Note: the PDK is modified. The flow below ran on IHP SG13G2 with a modified .lib file, in which the cells' delays, pin capacitances and power were randomly rescaled. The results are therefore not those of the original IHP SG13G2. The other PDK files (.lef, .gds, wire RC) are unchanged.

--- src/rtl/fwd_hazard_ctrl.sv ---
// Forwarding and hazard controller for the EX-stage operand muxes.
// Keeps a shadow of destination info for EX/MEM/WB and builds the forward
// selects, the load-use stall, the taken-branch squash and two event counters.
module fwd_hazard_ctrl #(
   parameter int RA_W  = 5,
   parameter int CNT_W = 16
) (
   input  logic             clk,
   input  logic             reset,
   input  logic             id_valid,
   input  logic [RA_W-1:0]  id_rs,
   input  logic [RA_W-1:0]  id_rt,
   input  logic             id_use_rs,
   input  logic             id_use_rt,
   input  logic [RA_W-1:0]  id_dst,
   input  logic             id_regwrite,
   input  logic             id_memread,
   input  logic             ex_branch_taken,
   output logic [1:0]       fwd_a_sel,
   output logic [1:0]       fwd_b_sel,
   output logic             stall,
   output logic             pc_write,
   output logic             ifid_write,
   output logic             ifid_flush,
   output logic             idex_bubble,
   output logic [CNT_W-1:0] stall_cnt,
   output logic [CNT_W-1:0] flush_cnt
);

   // EX slot carries source info too, since forwarding is decided there
   logic            ex_v, ex_rw, ex_mr, ex_urs, ex_urt;
   logic [RA_W-1:0] ex_dst, ex_rs, ex_rt;
   logic            mem_v, mem_rw, mem_mr;
   logic [RA_W-1:0] mem_dst;
   logic            wb_v, wb_rw, wb_mr;
   logic [RA_W-1:0] wb_dst;

   logic mem_wr, wb_wr, ld_hit;

   // a slot can only be a forwarding source if it writes a non-zero register
   assign mem_wr = mem_v & mem_rw & (mem_dst != '0);
   assign wb_wr  = wb_v  & wb_rw  & (wb_dst  != '0);

   // forward selects: MEM result beats WB value, register file otherwise
   always_comb begin
      fwd_a_sel = 2'b00;
      fwd_b_sel = 2'b00;
      if (ex_v && ex_urs) begin
         if (mem_wr && mem_dst == ex_rs)     fwd_a_sel = 2'b01;
         else if (wb_wr && wb_dst == ex_rs)  fwd_a_sel = 2'b10;
      end
      if (ex_v && ex_urt) begin
         if (mem_wr && mem_dst == ex_rt)     fwd_b_sel = 2'b01;
         else if (wb_wr && wb_dst == ex_rt)  fwd_b_sel = 2'b10;
      end
   end

   // load-use detection; a taken branch squashes ID so it never stalls
   always_comb begin
      ld_hit      = ex_v & ex_mr & ex_rw & (ex_dst != '0) &
                    ((id_use_rs & (id_rs == ex_dst)) | (id_use_rt & (id_rt == ex_dst)));
      stall       = id_valid & ld_hit & ~ex_branch_taken;
      pc_write    = ~stall;
      ifid_write  = ~stall;
      ifid_flush  = ex_branch_taken;
      idex_bubble = stall | ex_branch_taken;
   end

   // shadow pipeline advance; a bubble enters EX on stall or squash
   always_ff @(posedge clk) begin
      if (reset) begin
         ex_v  <= 1'b0;
         mem_v <= 1'b0;
         wb_v  <= 1'b0;
      end else begin
         wb_v    <= mem_v;
         wb_dst  <= mem_dst;
         wb_rw   <= mem_rw;
         wb_mr   <= mem_mr;
         mem_v   <= ex_v;
         mem_dst <= ex_dst;
         mem_rw  <= ex_rw;
         mem_mr  <= ex_mr;
         ex_v    <= id_valid & ~idex_bubble;
         ex_dst  <= id_dst;
         ex_rw   <= id_regwrite;
         ex_mr   <= id_memread;
         ex_rs   <= id_rs;
         ex_rt   <= id_rt;
         ex_urs  <= id_use_rs;
         ex_urt  <= id_use_rt;
      end
   end

   // saturating stall / flush event counters
   always_ff @(posedge clk) begin
      if (reset) begin
         stall_cnt <= '0;
         flush_cnt <= '0;
      end else begin
         if (stall && stall_cnt != '1)           stall_cnt <= stall_cnt + 1'b1;
         if (ex_branch_taken && flush_cnt != '1) flush_cnt <= flush_cnt + 1'b1;
      end
   end

endmodule
--- config.mk ---
export PLATFORM = ihp-sg13g2
export DESIGN_NAME = fwd_hazard_ctrl
export DESIGN_NICKNAME = d
export VERILOG_FILES = /design/src/rtl/fwd_hazard_ctrl.sv
export SDC_FILE = /design/constraint.sdc
export NUM_CORES = 1
export LEC_CHECK = 0
export ABC_CLOCK_PERIOD_IN_PS = 4900
export BUFFER_PORTS_ARGS = -buffer_cell sg13g2_buf_2
export CAP_MARGIN = 20
export CORE_UTILIZATION = 35
export CTS_CLUSTER_DIAMETER = 120
export DETAILED_ROUTE_END_ITERATION = 16
export GPL_ROUTABILITY_DRIVEN = 0
export HOLD_SLACK_MARGIN = 0.1
export LIB_FILES = /design/modified/sg13g2_stdcell_typ_1p20V_25C.lib
export MAX_ROUTING_LAYER = Metal4
export SLEW_MARGIN = 30
export SYNTH_ARGS = -nofsm -noshare
export SYNTH_HDL_FRONTEND = slang
export SYNTH_SLANG_ARGS = --single-unit
--- constraint.sdc ---
create_clock -name clk -period 4.9 [get_ports clk]
set_clock_uncertainty 0.1 [all_clocks]
set_input_delay 1.225 -clock clk [delete_from_list [all_inputs] [get_ports clk]]
set_output_delay 1.225 -clock clk [all_outputs]
set_load 0.1 [all_outputs]
--- ihp-sg13g2_excerpts/config.mk ---
# Excerpt of ihp-sg13g2/config.mk
# A value set with ?= is a default, which the design's own settings replace.
export DONT_USE_CELLS += \
sg13g2_lgcp_1 \
sg13g2_sighold \
sg13g2_slgcp_1 \
sg13g2_dfrbp_2
export MIN_ROUTING_LAYER    ?= Metal2
export MAX_ROUTING_LAYER    ?= Metal5
--- ihp-sg13g2_excerpts/tech.lef ---
# Excerpt of ihp-sg13g2/lef/sg13g2_tech.lef
LAYER Metal1
  TYPE ROUTING ;
  DIRECTION HORIZONTAL ;
  PITCH 0.42 ;
  WIDTH 0.16 ;
END Metal1
LAYER Metal2
  TYPE ROUTING ;
  DIRECTION VERTICAL ;
  PITCH 0.48 ;
  WIDTH 0.20 ;
END Metal2
LAYER Metal3
  TYPE ROUTING ;
  DIRECTION HORIZONTAL ;
  PITCH 0.42 ;
  WIDTH 0.20 ;
END Metal3
LAYER Metal4
  TYPE ROUTING ;
  DIRECTION VERTICAL ;
  PITCH 0.48 ;
  WIDTH 0.20 ;
END Metal4
LAYER Metal5
  TYPE ROUTING ;
  DIRECTION HORIZONTAL ;
  PITCH 0.42 ;
  WIDTH 0.20 ;
END Metal5
# Excerpt of ihp-sg13g2/lef/sg13g2_stdcell.lef
SITE CoreSite
  CLASS CORE ;
  SIZE 0.48 BY 3.78 ;
END CoreSite
--- ihp-sg13g2_excerpts/setRC.tcl ---
# Excerpt of ihp-sg13g2/setRC.tcl
# Resistance in kohm and capacitance in pF, per um of wire. Final timing uses extracted values instead.
set_layer_rc -layer Metal2 -resistance 2.53519E-03 -capacitance 1.69121E-04
set_layer_rc -layer Metal3 -resistance 1.54329E-03 -capacitance 1.82832E-04
set_layer_rc -layer Metal4 -resistance 6.31424E-04 -capacitance 1.66454E-04
set_layer_rc -layer Metal5 -resistance 6.84051E-04 -capacitance 8.57431E-05
set_wire_rc -signal -resistance 2.07259E-03 -capacitance 1.73072E-04
set_wire_rc -clock -resistance 2.48603E-03 -capacitance 1.44812E-04
--- ihp-sg13g2_excerpts/modified/cells.lib ---
/* Modified .lib (not the original IHP SG13G2 values) */
/* Excerpt of the modified library that the flow read. Cells: for some kinds of gate, the type with
   the most total area after synthesis of run 1. It also covers part of the worst setup path after
   layout of run 1. Delay tables are given for some arcs of that path, cut to the rows and columns
   near its slews and loads. Further tables are examples, with their first few index points only.
   Everything else is left out. */
/* /design/modified/sg13g2_stdcell_typ_1p20V_25C.lib (modified) */
library (sg13g2_stdcell_typ_1p20V_25C) {
  delay_model : table_lookup;
  capacitive_load_unit (1,pf);
  leakage_power_unit : "1pW";
  time_unit : "1ns";
  voltage_unit : "1V";
  nom_voltage : 1.2;
  power_lut_template (POWER_7x7ds1) {
    variable_1 : input_transition_time;
    variable_2 : total_output_net_capacitance;
  }
  lu_table_template (TIMING_DELAY_7x7ds1) {
    variable_1 : input_net_transition;
    variable_2 : total_output_net_capacitance;
  }
  power_lut_template (passive_POWER_7x1ds1) {
    variable_1 : input_transition_time;
  }
  cell (sg13g2_a21oi_1) {
    area : 9.072;
    cell_leakage_power : 108.753;
    pin (Y) {
      direction : "output";
      function : "!((A1*A2)+B1)";
      timing () {
        related_pin : "A1";
        timing_sense : negative_unate;
        timing_type : combinational;
        cell_rise (TIMING_DELAY_7x7ds1) {
          index_1 ("0.0186, 0.0966, 0.174");
          index_2 ("0.001, 0.0234");
          values ( \
            "0.0445647, 0.169768", \
            "0.0690154, 0.200604", \
            "0.0823998, 0.226529" \
          );
        }
      }
    }
    pin (A1) {
      direction : "input";
      capacitance : 0.00229058;
    }
    pin (A2) {
      direction : "input";
      capacitance : 0.00231761;
    }
    pin (B1) {
      direction : "input";
      capacitance : 0.0021875;
    }
  }
  cell (sg13g2_and2_1) {
    area : 9.072;
    cell_leakage_power : 79.8138;
    pin (X) {
      direction : "output";
      function : "(A*B)";
      timing () {
        related_pin : "A";
        timing_sense : positive_unate;
        timing_type : combinational;
        cell_rise (TIMING_DELAY_7x7ds1) {
          index_1 ("0.0186, 0.0966");
          index_2 ("0.001, 0.0234, 0.039");
          values ( \
            "0.0735902, 0.149941, 0.198451", \
            "0.109321, 0.186752, 0.235178" \
          );
        }
      }
    }
    pin (A) {
      direction : "input";
      capacitance : 0.00233916;
    }
    pin (B) {
      direction : "input";
      capacitance : 0.00233323;
    }
  }
  cell (sg13g2_buf_1) {
    area : 7.2576;
    cell_leakage_power : 94.8726;
    pin (X) {
      direction : "output";
      function : "A";
    }
    pin (A) {
      direction : "input";
      capacitance : 0.00203705;
    }
  }
  cell (sg13g2_buf_2) {
    area : 9.072;
    pin (X) {
      direction : "output";
      function : "A";
      timing () {
        related_pin : "A";
        timing_sense : positive_unate;
        timing_type : combinational;
        cell_rise (TIMING_DELAY_7x7ds1) {
          index_1 ("0.0186, 0.0966, 0.174, 0.3294");
          index_2 ("0.001, 0.0468, 0.078, 0.1296");
          values ( \
            "0.0678426, 0.152704, 0.20566, 0.292721", \
            "0.113145, 0.199315, 0.252212, 0.339213", \
            "0.142457, 0.230419, 0.283398, 0.370506", \
            "0.184878, 0.277958, 0.330073, 0.416674" \
          );
        }
      }
    }
    pin (A) {
      direction : "input";
      capacitance : 0.00235733;
    }
  }
  cell (sg13g2_dfrbpq_1) {
    area : 48.9888;
    cell_leakage_power : 316.52;
    pin (Q) {
      direction : "output";
      function : "IQ";
      timing () {
        related_pin : "CLK";
        timing_sense : non_unate;
        timing_type : rising_edge;
        cell_rise (TIMING_DELAY_7x7ds1) {
          index_1 ("0.0186, 0.0966");
          index_2 ("0.001, 0.0234, 0.039");
          values ( \
            "0.189138, 0.268083, 0.320495", \
            "0.234598, 0.314239, 0.366792" \
          );
        }
      }
    }
    pin (CLK) {
      direction : "input";
      capacitance : 0.00265889;
      internal_power () {
        rise_power (passive_POWER_7x1ds1) {
          index_1 ("0.0186, 0.0966, 0.174");
          values ( \
            "0.0167911, 0.016204, 0.0162441" \
          );
        }
      }
    }
    pin (D) {
      direction : "input";
      capacitance : 0.00136284;
    }
    pin (RESET_B) {
      direction : "input";
      capacitance : 0.00488319;
    }
    ff (IQ,IQN) {
      clear : "RESET_B'";
      clocked_on : "CLK";
      next_state : "D";
    }
  }
  cell (sg13g2_inv_1) {
    area : 5.4432;
    cell_leakage_power : 57.3329;
    pin (Y) {
      direction : "output";
      function : "!(A)";
      timing () {
        related_pin : "A";
        timing_sense : negative_unate;
        timing_type : combinational;
        cell_fall (TIMING_DELAY_7x7ds1) {
          index_1 ("0.0186, 0.0966");
          index_2 ("0.001, 0.0234");
          values ( \
            "0.0186908, 0.0678193", \
            "0.0373031, 0.110779" \
          );
        }
      }
    }
    pin (A) {
      direction : "input";
      capacitance : 0.00255203;
    }
  }
  cell (sg13g2_mux2_1) {
    area : 18.144;
    cell_leakage_power : 273.436;
    pin (X) {
      direction : "output";
      function : "(!S*A0)+(S*A1)";
      timing () {
        related_pin : "A0";
        timing_sense : positive_unate;
        timing_type : combinational;
        cell_rise (TIMING_DELAY_7x7ds1) {
          index_1 ("0.0186, 0.0966, 0.174");
          index_2 ("0.001, 0.0234");
          values ( \
            "0.0979808, 0.185564", \
            "0.142025, 0.230021", \
            "0.171996, 0.2611" \
          );
        }
      }
      internal_power () {
        related_pin : "S";
        rise_power (POWER_7x7ds1) {
          index_1 ("0.0186, 0.0966, 0.174");
          index_2 ("0.001, 0.0234");
          values ( \
            "0.00980291, 0.010214", \
            "0.00970426, 0.0100945", \
            "0.00967057, 0.00998431" \
          );
        }
      }
    }
    pin (A0) {
      direction : "input";
      capacitance : 0.00197419;
    }
    pin (A1) {
      direction : "input";
      capacitance : 0.00204807;
    }
    pin (S) {
      direction : "input";
      capacitance : 0.00358572;
    }
  }
  cell (sg13g2_nand2_1) {
    area : 7.2576;
    pin (Y) {
      direction : "output";
      function : "!(A*B)";
      timing () {
        related_pin : "B";
        timing_sense : negative_unate;
        timing_type : combinational;
        cell_fall (TIMING_DELAY_7x7ds1) {
          index_1 ("0.3294, 0.6408");
          index_2 ("0.001, 0.0234");
          values ( \
            "0.142193, 0.381282", \
            "0.179756, 0.504034" \
          );
        }
      }
    }
    pin (A) {
      direction : "input";
      capacitance : 0.00213559;
    }
    pin (B) {
      direction : "input";
      capacitance : 0.00220381;
    }
  }
  cell (sg13g2_nand4_1) {
    area : 10.8864;
    cell_leakage_power : 100.729;
    pin (Y) {
      direction : "output";
      function : "!(A*B*C*D)";
    }
    pin (A) {
      direction : "input";
      capacitance : 0.00212456;
    }
    pin (B) {
      direction : "input";
      capacitance : 0.00222765;
    }
    pin (C) {
      direction : "input";
      capacitance : 0.00224151;
    }
    pin (D) {
      direction : "input";
      capacitance : 0.00221951;
    }
  }
  cell (sg13g2_nor2_2) {
    area : 10.8864;
    pin (Y) {
      direction : "output";
      function : "!(A+B)";
      timing () {
        related_pin : "B";
        timing_sense : negative_unate;
        timing_type : combinational;
        cell_rise (TIMING_DELAY_7x7ds1) {
          index_1 ("0.174, 0.3294");
          index_2 ("0.0234, 0.039");
          values ( \
            "0.244036, 0.320762", \
            "0.309545, 0.402697" \
          );
        }
      }
    }
    pin (A) {
      direction : "input";
      capacitance : 0.00568725;
    }
    pin (B) {
      direction : "input";
      capacitance : 0.00549223;
    }
  }
  cell (sg13g2_nor3_2) {
    area : 16.3296;
    pin (Y) {
      direction : "output";
      function : "!(A+B+C)";
      timing () {
        related_pin : "A";
        timing_sense : negative_unate;
        timing_type : combinational;
        cell_rise (TIMING_DELAY_7x7ds1) {
          index_1 ("0.0186, 0.0966");
          index_2 ("0.001, 0.0468");
          values ( \
            "0.105429, 0.414515", \
            "0.143285, 0.455825" \
          );
        }
      }
    }
    pin (A) {
      direction : "input";
      capacitance : 0.0056445;
    }
    pin (B) {
      direction : "input";
      capacitance : 0.00563676;
    }
    pin (C) {
      direction : "input";
      capacitance : 0.00546041;
    }
  }
  cell (sg13g2_nor4_1) {
    area : 10.8864;
    cell_leakage_power : 98.7642;
    pin (Y) {
      direction : "output";
      function : "!(A+B+C+D)";
    }
    pin (A) {
      direction : "input";
      capacitance : 0.00292701;
    }
    pin (B) {
      direction : "input";
      capacitance : 0.00294294;
    }
    pin (C) {
      direction : "input";
      capacitance : 0.00291288;
    }
    pin (D) {
      direction : "input";
      capacitance : 0.00277594;
    }
  }
  cell (sg13g2_o21ai_1) {
    area : 9.072;
    cell_leakage_power : 87.3816;
    pin (Y) {
      direction : "output";
      function : "!((A1+A2)*B1)";
      timing () {
        related_pin : "A1";
        timing_sense : negative_unate;
        timing_type : combinational;
        cell_rise (TIMING_DELAY_7x7ds1) {
          index_1 ("0.0186, 0.0966, 0.174");
          index_2 ("0.001, 0.0234");
          values ( \
            "0.0795414, 0.266116", \
            "0.113464, 0.304678", \
            "0.135522, 0.33768" \
          );
        }
      }
    }
    pin (A1) {
      direction : "input";
      capacitance : 0.0030344;
    }
    pin (A2) {
      direction : "input";
      capacitance : 0.00300654;
    }
    pin (B1) {
      direction : "input";
      capacitance : 0.00288867;
    }
  }
  cell (sg13g2_or3_1) {
    area : 12.7008;
    cell_leakage_power : 113.388;
    pin (X) {
      direction : "output";
      function : "(A+B+C)";
      timing () {
        related_pin : "A";
        timing_sense : positive_unate;
        timing_type : combinational;
        cell_rise (TIMING_DELAY_7x7ds1) {
          index_1 ("0.0186, 0.0966");
          index_2 ("0.001, 0.0234");
          values ( \
            "0.0639108, 0.130875", \
            "0.104388, 0.171742" \
          );
        }
      }
    }
    pin (A) {
      direction : "input";
      capacitance : 0.00230886;
    }
    pin (B) {
      direction : "input";
      capacitance : 0.00224959;
    }
    pin (C) {
      direction : "input";
      capacitance : 0.00213874;
    }
  }
  cell (sg13g2_tiehi) {
    area : 7.2576;
    cell_leakage_power : 62.7114;
    pin (L_HI) {
      direction : "output";
      function : "1";
    }
  }
  cell (sg13g2_xor2_1) {
    area : 14.5152;
    cell_leakage_power : 225.477;
    pin (X) {
      direction : "output";
      function : "(A^B)";
      timing () {
        related_pin : "A";
        timing_sense : non_unate;
        timing_type : combinational;
        cell_rise (TIMING_DELAY_7x7ds1) {
          index_1 ("0.0186, 0.0966, 0.174");
          index_2 ("0.001, 0.0234, 0.039");
          values ( \
            "0.0510918, 0.16588, 0.244499", \
            "0.0759855, 0.194677, 0.273551", \
            "0.0912195, 0.218918, 0.298453" \
          );
        }
      }
      internal_power () {
        related_pin : "B";
        rise_power (POWER_7x7ds1) {
          index_1 ("0.0186, 0.0966, 0.174");
          index_2 ("0.001, 0.0234");
          values ( \
            "0.010687, 0.0100573", \
            "0.00963897, 0.00955548", \
            "0.00940488, 0.00943674" \
          );
        }
      }
    }
    pin (A) {
      direction : "input";
      capacitance : 0.00413659;
    }
    pin (B) {
      direction : "input";
      capacitance : 0.00369764;
    }
  }
}
Results with the modified .lib:
Word level (Yosys, flattened, before mapping)
Index checks and enable logic that the tools add are counted.

Add/subtract/negate cells: 2. Equal/unequal tests: 8. Muxes and demuxes: 6. Bitwise logic cells: 18. Reduce and logical (&&, ||, !) cells: 11.

Operators by type and width (count): $add 16x1->16 const B (2); $ne 16x16->1 const B (2); $eq 5x5->1 (6); $reduce_bool 5->1 (3); $and 1x1->1 (13); $mux 2 (6); $logic_and 1x1->1 (8); $not 1->1 (3); $or 1x1->1 (2).

Register bits after elaboration: 66. Bits of input ports: 23. Output and inout bits: 41. Word-level logic and storage cells: 61.

Longest topological paths before layout
Gate-level depths: netlist of run 1.

Depth after elaboration: 9. Mapped depth: 7. Mapped depth without buffers: 5.

Worst setup path before layout of run 1
Ideal clock, no wire load.

Path type: input-to-output. Start: input id_valid. End: output pc_write. Arrival: 4.097 ns. Required time: 3.575 ns. Slack: -0.522 ns. Stages: 6. Path buffers: 1. Cells stage by stage: inv_1 > nor3_2 > nand2_1 > nor2_1 > inv_1 > buf_1.

Longest elaborated chain between the ends: 3.

Ends and longest elaborated chain: from (decl) (line 10) `input logic id_valid,`; $and 1x1->1 (2 in series) (line 62) `stall = id_valid & ld_hit & ~ex_branch_taken;`; via stall (line 21) `output logic stall,`; $not 1->1; to (decl) (line 22) `output logic pc_write,`.

The timed path passes the listed nets, and every way through them passes these cells.

Worst setup path in the final report of run 1
Start: input id_valid. End: output stall.

Longest elaborated chain between the ends: 2.

Ends and longest elaborated chain (line): $and 1x1->1 (2 in series) (62); to (decl) (21).

No other way between the ends.

Cells and area after synthesis of run 1, for the excerpt's cell types
Cells by type: dfrbpq_1 (count 66, area of all instances 3233.3 sq um); mux2_1 (count 36, area of all instances 653.2 sq um); xor2_1 (count 21, area of all instances 304.8 sq um); nand4_1 (count 18, area of all instances 196.0 sq um); a21oi_1 (count 18, area of all instances 163.3 sq um); nor4_1 (count 14, area of all instances 152.4 sq um); o21ai_1 (count 13, area of all instances 117.9 sq um); buf_1 (count 15, area of all instances 108.9 sq um); nand2_1 (count 13, area of all instances 94.3 sq um); or3_1 (count 7, area of all instances 88.9 sq um); and2_1 (count 9, area of all instances 81.6 sq um); inv_1 (count 15, area of all instances 81.6 sq um); nor3_2 (count 2, area of all instances 32.7 sq um); buf_2 (count 1, area of all instances 9.1 sq um); tiehi (count 1, area of all instances 7.3 sq um); other types (16) (count 93, area of all instances 1008.8 sq um); all cells (count 342, area of all instances 6334.0 sq um).

Cell delays on the worst setup path of the routed design of run 1
Loads are pin plus wire capacitance. Wire resistance can move a delay away from a plain table lookup.

Path type: input-to-output. Arrival at the input port: 1.2250 ns.

Arcs: buf_2 (timing arc A to X, transitions rise to rise, input wire delay 0.0000 ns, slew at the input 0.0001 ns, load capacitance 0.0045 pF, cell delay 0.0635 ns); inv_1 (timing arc A to Y, transitions rise to fall, input wire delay 0.0000 ns, slew at the input 0.0247 ns, load capacitance 0.0101 pF, cell delay 0.0407 ns); nor3_2 (timing arc A to Y, transitions fall to rise, input wire delay 0.0001 ns, slew at the input 0.0348 ns, load capacitance 0.0304 pF, cell delay 0.3122 ns); nand2_1 (timing arc B to Y, transitions rise to fall, input wire delay 0.0004 ns, slew at the input 0.3566 ns, load capacitance 0.0208 pF, cell delay 0.3631 ns); nor2_2 (timing arc B to Y, transitions fall to rise, input wire delay 0.0001 ns, slew at the input 0.2612 ns, load capacitance 0.0242 pF, cell delay 0.2849 ns); buf_2 (timing arc A to X, transitions rise to rise, input wire delay 0.0004 ns, slew at the input 0.2326 ns, load capacitance 0.1024 pF, cell delay 0.3412 ns).

Arrival: 2.6330 ns. Required time: 3.5750 ns. Slack: 0.9420 ns.

Results with the modified .lib:
==> results.toml, run 1 <==
[run_status]
status = "complete, but fails checks"
violations = "fanout limit"

[cells_and_area]
fill_cells = 1093
area_growth_pct = 23.9
finalNonFillerCells = 501
final_nets = 512
post-route-util_pct = 44.3
drive_above_1_share_pct = 17.6
final_cell_mix = "66 x dfrbpq_1, 66 x tiehi, 63 x buf_2, 36 x mux2_1, 29 x inv_1"
diodes = 0

[power]
cellPowerDensity_nw_per_um2 = 214
p_leak_nw = 678
peakVddDrop_v = 0.00182
power_mw = 1.68

[global_routing]
grt_pass1_wl_um = 18700
grt-ovfl-total = 0
grt_usage_pct = 8.01
antenna_found_initial = 0
grt_max_degree = 17
grt_pass1_vias = 2794

[sta]
fmax_mhz = 253
period_share_pct = 80.8
slew_headroom_pct = 78.9
tns_ps = 0
layout_setup_ws_ps = 942
slew_violations = 0
worst_pin_slew_ps = 529
finalCriticalPeriod_ps = 3960
drv_fanout = 1
finalSetupViolCount = 0
finalHoldViolCount = 0
grt_setup_unrepaired = "false"

[placed_design]
port_buffers = 63
dp_cells = 470
post-place-ws_ps = 958
hpwl_um = 9270

[worst_setup_path]
cp.depth = 6
crit_fanout = 8
worstPathCellList = "buf_2, inv_1, nor3_2, nand2_1, nor2_2, buf_2"
cpPeakStageDelay_ps = 360
critPathKind = "in2out"
timing.critical_path.mode_cell = "buf_2"
cp_slowest_cell = "nand2_1"
worstSetupEndpointType = "output pin"
cp_top_family = "simple AND/OR/NAND/NOR gates"
crit_required_ps = 3580
cp_num_buf_inv = 3
crit_arrival_ps = 2630
worstSetupStartpointType = "input pin"
worstRegToRegCells = 5

[synthesis]
synth_top_cell_by_area = "dfrbpq_1"
synth_comb_area_leader = "simple AND/OR/NAND/NOR gates"
synth-simple-area-share_pct = 22.1
netlist.area_leader.share_pct = 51.0
synth-xor-area-share_pct = 8.02
syn_avg_cell_area_um2 = 18.5
synth-compound-area-share_pct = 5.30
synth.ff_latch_count = 66
yosys_warnings = 1
synthCells = 342
ys_types = 31
netlist_area_um2 = 6330
synth.area.top_cells = "dfrbpq_1 51%, mux2_1 10%, xor2_1 4.8%, xnor2_1 3.2%, nand4_1 3.1%"
ys_seq_area_share_pct = 51.0
yosys-mux-area-fraction_pct = 10.3

[die]
die-height_um = 170
ios = 64
coreArea_um2 = 17700
fp.dieW_um = 170
rows = 35
n_tap_cell = 0
dieArea_um2 = 28700
initial_core_util_pct = 35.8

[route]
drc = 0
antenna_left = 0
drt-initial-drc-count = 208
drt-pass1-iter-count = 5
routed_wl_um = 11800
route.vias.total = 2785
wire_per_inst_um = 23.6
vias_per_cell = 5.56

[clocking]
cts.reportedPaths.clkPinSlew_ps = 40
clockBufferDepth = 2
htree_levels = 4
cts-root-buf = "buf_4"
cts_sinks = 66
numCtsBuffers = 17
postCtsSetupBuffers = 0
cts-resized-gates = 0
cts_tree = "done"
cts-hold-fix-buffers = 0
clk_latency_ps = 390

[flow_run]
maxCapViolCount = 0

[hold_path]
worstHoldPathCells = 1
min_path_type = "reg2reg"
-- where the power goes --
group	internal (mW)	switching (mW)	total, mW
sequential	1.16	0.0230	1.18
combinational	0.0558	0.0393	0.0952
clock	0.252	0.148	0.401
-- worst paths after layout --
check                                  start            end  slack, ps
worst max-delay path                id_valid          stall        940
worst min-delay path                   mem_v           wb_v        250
worst max register to register  stall_cnt[3]  stall_cnt[11]       2550
worst min register to register         mem_v           wb_v        250
-- kinds of logic (layout without fill, tap and decap cells) --
kind of cell,after synthesis,in the layout
AOI/OAI and AO/OA,35,35
and+or+nand+nor,138,138
buffers and inverters,31,125
muxes,36,36
xor gates and xnor gates,35,35
other,1,66
DFF,66,66
-- registers in the layout, summed over array words and instances (netlist names) --
| register | cells |
|---|---|
| ex_dst | 5 |
| ex_mr | 1 |
| ex_rs | 5 |
| ex_rt | 5 |
| ex_rw | 1 |
| ex_urs | 1 |
| ex_urt | 1 |
| ex_v | 1 |
| flush_cnt | 16 |
| mem_dst | 5 |
| mem_rw | 1 |
| mem_v | 1 |
| stall_cnt | 16 |
| wb_dst | 5 |
| wb_rw | 1 |
| wb_v | 1 |
-- metrics by stage --
stage                     hold WS [ps]  area (µm²)
after floorplan                    233        6810
after global placement             236        7380
after detailed placement           240        7380
after CTS                          254        7850
after global routing               266        7850
final                              250        7850
-- synthesized netlist by cell type, drive strengths merged --
master / number
nand3b: 1
or2: 1
xnor2: 14
or3: 10
nor4: 15
dfrbpq: 66
and2: 9
nand2b: 1
mux2: 36
nand3: 10
xor2: 21
inv: 15
a221oi: 3
and3: 5
nor2b: 11
tiehi: 1
nand4: 18
nor2: 17
nand2: 13
or4: 4
o21ai: 13
buf: 16
a22oi: 1
nor3: 18
and4: 5
a21oi: 18
-- routing by layer --
| metal | track usage, % | vias up | wire length, µm |
|---|---|---|---|
| Metal4 | 0 | 0 | 289 |
| Metal5 | - | - | 0 |
| Metal3 | 7.87 | 51 | 4550 |
| Metal1 | - | 1518 | - |
| Metal2 | 16.2 | 1216 | 7010 |
-- cell type report --
| cell class | instances | area, µm² | area share (%) |
|---|---|---|---|
| inverter | 15 | 81.6 | 1.04 |
| multi-input combinational | 244 | 2900 | 36.9 |
| sequential | 66 | 3230 | 41.2 |
| timing repair buffer | 79 | 688 | 8.76 |
| tie | 66 | 479 | 6.10 |
| clock buffer | 17 | 392 | 4.99 |
| clock inverter | 14 | 76.2 | 0.971 |
Power figures use the tool's default switching activity.
==> run 2: changes to the inputs <==
--- a/config.mk
+++ b/config.mk
@@ -5,7 +5,7 @@
 export SDC_FILE = /design/constraint.sdc
 export NUM_CORES = 1
 export LEC_CHECK = 0
-export ABC_CLOCK_PERIOD_IN_PS = 4900
+export ABC_CLOCK_PERIOD_IN_PS = 3260
 export BUFFER_PORTS_ARGS = -buffer_cell sg13g2_buf_2
 export CAP_MARGIN = 20
 export CORE_UTILIZATION = 35
==> constraint.sdc (replaced) <==
create_clock -name clk -period 3.26 [get_ports clk]
set_clock_uncertainty 0.1 [all_clocks]
set_input_delay 0.815 -clock clk [delete_from_list [all_inputs] [get_ports clk]]
set_output_delay 0.815 -clock clk [all_outputs]
set_load 0.1 [all_outputs]
Results with the modified .lib:
==> run 2 against run 1 <==
- register-to-register slack lost 1500 ps
- cell area up 1.3%
- sequential share of layout area down 0.55 points
- final cell count up 1.0%
- clock-buffer cell count is the same
- the flow still finishes with violations (fanout limit)
- die area did not move
- core utilization rose by 0.59 points
- critical endpoint unchanged
- sequential power up 50%
- critical path type unchanged
- clock power rose by 54%
==> results.toml, run 2 (synthesis gave the netlist of run 1 again) <==
[cells_and_area]
final_cell_mix = "66 x dfrbpq_1, 66 x tiehi, 62 x buf_2, 36 x mux2_1, 27 x inv_1"
diodes = 0
final_nets = 517
area_growth_pct = 25.6
reg.largest.list = "flush_cnt: 16 flops, stall_cnt: 16 flops"
post-route-util_pct = 44.9
final_area_um2 = 7950
finalNonFillerCells = 506
drive_above_1_share_pct = 18.2

[sta]
fmax_mhz = 334
finalCriticalPeriod_ps = 3000
finalHoldViolCount = 0
slew_violations = 0
drv_fanout = 1
finalSetupViolCount = 0
period_share_pct = 91.9
worst_pin_slew_ps = 436
grt_setup_unrepaired = "false"
slew_headroom_pct = 82.6

[die]
fp.dieW_um = 170
die-height_um = 170
rows = 35
ios = 64
dieArea_um2 = 28700
initial_core_util_pct = 35.8
n_tap_cell = 0
coreArea_um2 = 17700

[clocking]
htree_levels = 4
cts-hold-fix-buffers = 0
clockBufferDepth = 2
cts_tree = "done"
cts-root-buf = "buf_4"
cts-resized-gates = 0
numCtsBuffers = 17
cts.reportedPaths.clkPinSlew_ps = 40
postCtsSetupBuffers = 0
clk_latency_ps = 400
cts_sinks = 66

[global_routing]
grt_max_degree = 17
grt_pass1_wl_um = 18600
antenna_found_initial = 0
grt-ovfl-total = 0
grt_pass1_vias = 2906
grt_usage_pct = 8.05

[power]
p_leak_nw = 672
peakVddDrop_v = 0.00193
cellPowerDensity_nw_per_um2 = 319
power_mw = 2.54

[placed_design]
placed_cell_area_um2 = 7480
hpwl_um = 9200
dp_cells = 475
port_buffers = 63

[worst_setup_path]
reg2reg_setup_slack_ps = 1050
critPathKind = "in2out"
crit_fanout = 5
reg2reg_from = "stall_cnt[2]"
crit_start = "id_rt[0]"
worstSetupStartpointType = "input pin"
crit_arrival_ps = 2080
crit_required_ps = 2340
worstSetupEndpointType = "output pin"

[route]
drc = 0
routed_wl_um = 11800
drt-initial-drc-count = 171
antenna_left = 0
highest_layer = "Metal4"
vias_per_cell = 5.57
routed-wl-metal4_um = 262
drt-pass1-iter-count = 4
dr_wl_metal3_um = 4920
wire_per_inst_um = 23.3
drt-metal2-wl_um = 6610
route.vias.total = 2819

[run_status]
status = "complete, but fails checks"
violations = "fanout limit"

[hold_path]
min_path_type = "reg2reg"
hold_path.startpoint = "mem_v"

[flow_run]
maxCapViolCount = 0
## run 2: changes by cell type in the layout (fill, tap and decap cells not counted)
cell / delta
buf_1: +5
buf_16: +1
buf_2: -1
inv_1: -2
inv_4: +1
inv_8: +1
nand2_1: -1
nand2_2: +1
nor4_1: -1
nor4_2: +1
## run 2: path summary, 6_finish.rpt
path / end / cells past startpoint
worst min-delay path: wb_v / 1
worst max register to register: stall_cnt[11] / 5
worst max-delay path: stall / 7
worst min register to register: wb_v / 1
## run 2: worst max-delay path, cell delays in order
cell and delay, ps:
buf_2 80, xor2_1 80, nor4_1 280, a22oi_1 220, nor2_2 260, buf_1 210
buf_16 140
## run 2: stage by stage
step	setup slack, ps	hold slack, ps	TNS [ps]
2_1_floorplan	-45.7	233	-45.7
3_3_place_gp	263	239	0
3_5_place_dp	235	247	0
4_1_cts	233	258	0
5_1_grt	121	284	0
6_report	264	259	0
## run 2: power by group
group	total (mW)	internal (mW)	switching, mW
logic	0.144	0.0846	0.0598
registers	1.77	1.74	0.0332
clock network	0.619	0.379	0.239
total	2.54	2.20	0.332
## run 2: metal layers
metal	vias up	global-route usage, %
Metal4	0	0
Metal2	1249	15.4
Metal3	42	8.55
Metal5	-	-
Metal1	1528	-
## run 2: final cells by class
class	instances	area (µm²)
fill	1080	9770
sequential	66	3230
tie	66	479
inverter	15	99.8
timing repair buffer	84	760
multi-input combinational	244	2910
clock inverter	14	76.2
clock buffer	17	392
==> run 3: changes to the inputs <==
--- a/config.mk
+++ b/config.mk
@@ -5,7 +5,7 @@
 export SDC_FILE = /design/constraint.sdc
 export NUM_CORES = 1
 export LEC_CHECK = 0
-export ABC_CLOCK_PERIOD_IN_PS = 3260
+export ABC_CLOCK_PERIOD_IN_PS = 3300
 export BUFFER_PORTS_ARGS = -buffer_cell sg13g2_buf_2
 export CAP_MARGIN = 20
 export CORE_UTILIZATION = 35
==> constraint.sdc (replaced) <==
create_clock -name clk -period 3.3 [get_ports clk]
set_clock_uncertainty 0.1 [all_clocks]
set_input_delay 0.825 -clock clk [delete_from_list [all_inputs] [get_ports clk]]
set_output_delay 0.825 -clock clk [all_outputs]
set_load 0.1 [all_outputs]
Results with the modified .lib:
==> run 3 against run 2 <==
- the run still ends with fanout limit unresolved
- flip-flop and latch count is the same
- global-route usage grew 0.15 points
- clock-buffer cell count is the same
- die area is the same
- core utilization shrank 0.23 points
- sequential share of layout area grew 0.21 points
- critical path depth shrank 1
- first-iteration DRC count shrank 22%
- via count is essentially flat
- setup slack gained 76 ps
==> results.toml, run 3 (synthesis gave the netlist of run 1 again) <==
[run_status]
status = "complete, but fails checks"
violations = "fanout limit"

[sta]
grt_setup_unrepaired = "false"
worst_pin_slew_ps = 466
slew_headroom_pct = 81.4
finalHoldViolCount = 0
hold_ws_ps = 251
drv_fanout = 1
fmax_mhz = 338
finalCriticalPeriod_ps = 2960
layout_setup_ws_ps = 340
finalSetupViolCount = 0
slew_violations = 0
period_share_pct = 89.7

[placed_design]
post-place-ws_ps = 302
port_buffers = 63
hpwl_um = 9270

[clocking]
cts-hold-fix-buffers = 0
cts_tree = "done"
numCtsBuffers = 17
clockBufferDepth = 2
postCtsSetupBuffers = 0
clk_latency_ps = 390
cts-resized-gates = 0
htree_levels = 4
cts.reportedPaths.clkPinSlew_ps = 40
cts_sinks = 66
cts-root-buf = "buf_4"

[global_routing]
grt_max_degree = 17
grt-ovfl-total = 0
grt_pass1_vias = 2960
grt_usage_pct = 8.20
grt_pass1_wl_um = 19200
antenna_found_initial = 0

[die]
ios = 64
die-height_um = 170
dieArea_um2 = 28700
rows = 35
coreArea_um2 = 17700
fp.dieW_um = 170
n_tap_cell = 0
initial_core_util_pct = 35.8

[cells_and_area]
area_growth_pct = 24.9
final-seq-area_um2 = 3230
fill_cells = 1071
drive_above_1_share_pct = 18.3
final_nets = 519
diodes = 0
final_cell_mix = "66 x dfrbpq_1, 66 x tiehi, 65 x buf_2, 36 x mux2_1, 27 x inv_1"
multiInputGateArea_um2 = 2900
reg.largest.list = "flush_cnt: 16 flops, stall_cnt: 16 flops"

[worst_setup_path]
crit_required_ps = 2370
worstSetupStartpointType = "input pin"
crit_fanout = 3
worstSetupEndpointType = "output pin"
crit_arrival_ps = 2030
critPathKind = "in2out"

[route]
drt-initial-drc-count = 133
antenna_left = 0
vias_per_cell = 5.55
drt-pass1-iter-count = 4
dr_wl_metal3_um = 4930
drt-metal2-wl_um = 6770
route.vias.total = 2820
drc = 0
routed_wl_um = 11800
routed-wl-metal4_um = 144
wire_per_inst_um = 23.3

[hold_path]
min_path_type = "reg2reg"

[power]
p_leak_nw = 676
peakVddDrop_v = 0.00257
cellPowerDensity_nw_per_um2 = 315

[flow_run]
maxCapViolCount = 0
## run 3: cell count changes in the layout (fill, tap and decap cells not counted)
cell    delta
buf_2      +3
buf_16     -1
inv_2      +1
inv_8      -1
nor4_1     +1
nor4_2     -1
## run 3: critical path, stage by stage
cell and delay [ps]:
buf_2 90, xor2_1 90, nor4_1 240, a22oi_1 250, nor2_2 200, buf_2 320
## run 3: where the power goes
| part | internal, mW | switching (mW) | total [mW] |
|---|---|---|---|
| Sequential | 1.72 | 0.0332 | 1.75 |
| Combinational | 0.0836 | 0.0584 | 0.142 |
| Clock | 0.374 | 0.222 | 0.596 |
| Total | 2.18 | 0.313 | 2.49 |
## run 3: metal layers
layer	track usage, %	vias to the layer above	part of all wire (%)
Metal5	-	-	0
Metal4	0.0637	0	1.2
Metal3	8.60	40	42
Metal1	-	1537	-
Metal2	15.8	1243	57
## run 3: path summary, 6_finish.rpt
path | slack [ps] | end | depth (start not counted) | from
min | 250 | wb_v | 1 | mem_v
max | 340 | stall | 6 | id_rs[4]
max reg2reg | 1180 | stall_cnt[11] | 5 | stall_cnt[2]
min reg2reg | 250 | wb_v | 1 | mem_v
## run 3: cell type report
class,count,area share (%)
repair buffers,86,9.38
multi-input cells,244,36.7
inverters,15,1.12
clock inverters,14,0.963
flip-flops and latches,66,40.9
clock buffers,17,4.95
tie cells,66,6.05
## run 3: per-stage QoR
stage	instance area, µm²	setup TNS, ps	cells	power [mW]	util (%)
floorplan	6860	-40.2	407	1.87	-
global placement	7440	0	477	1.91	42.0
detailed placement	7440	0	477	1.91	42.0
CTS	7910	0	508	2.51	44.7
global route	7910	0	508	2.57	44.7
finish	7910	0	508	2.49	44.7
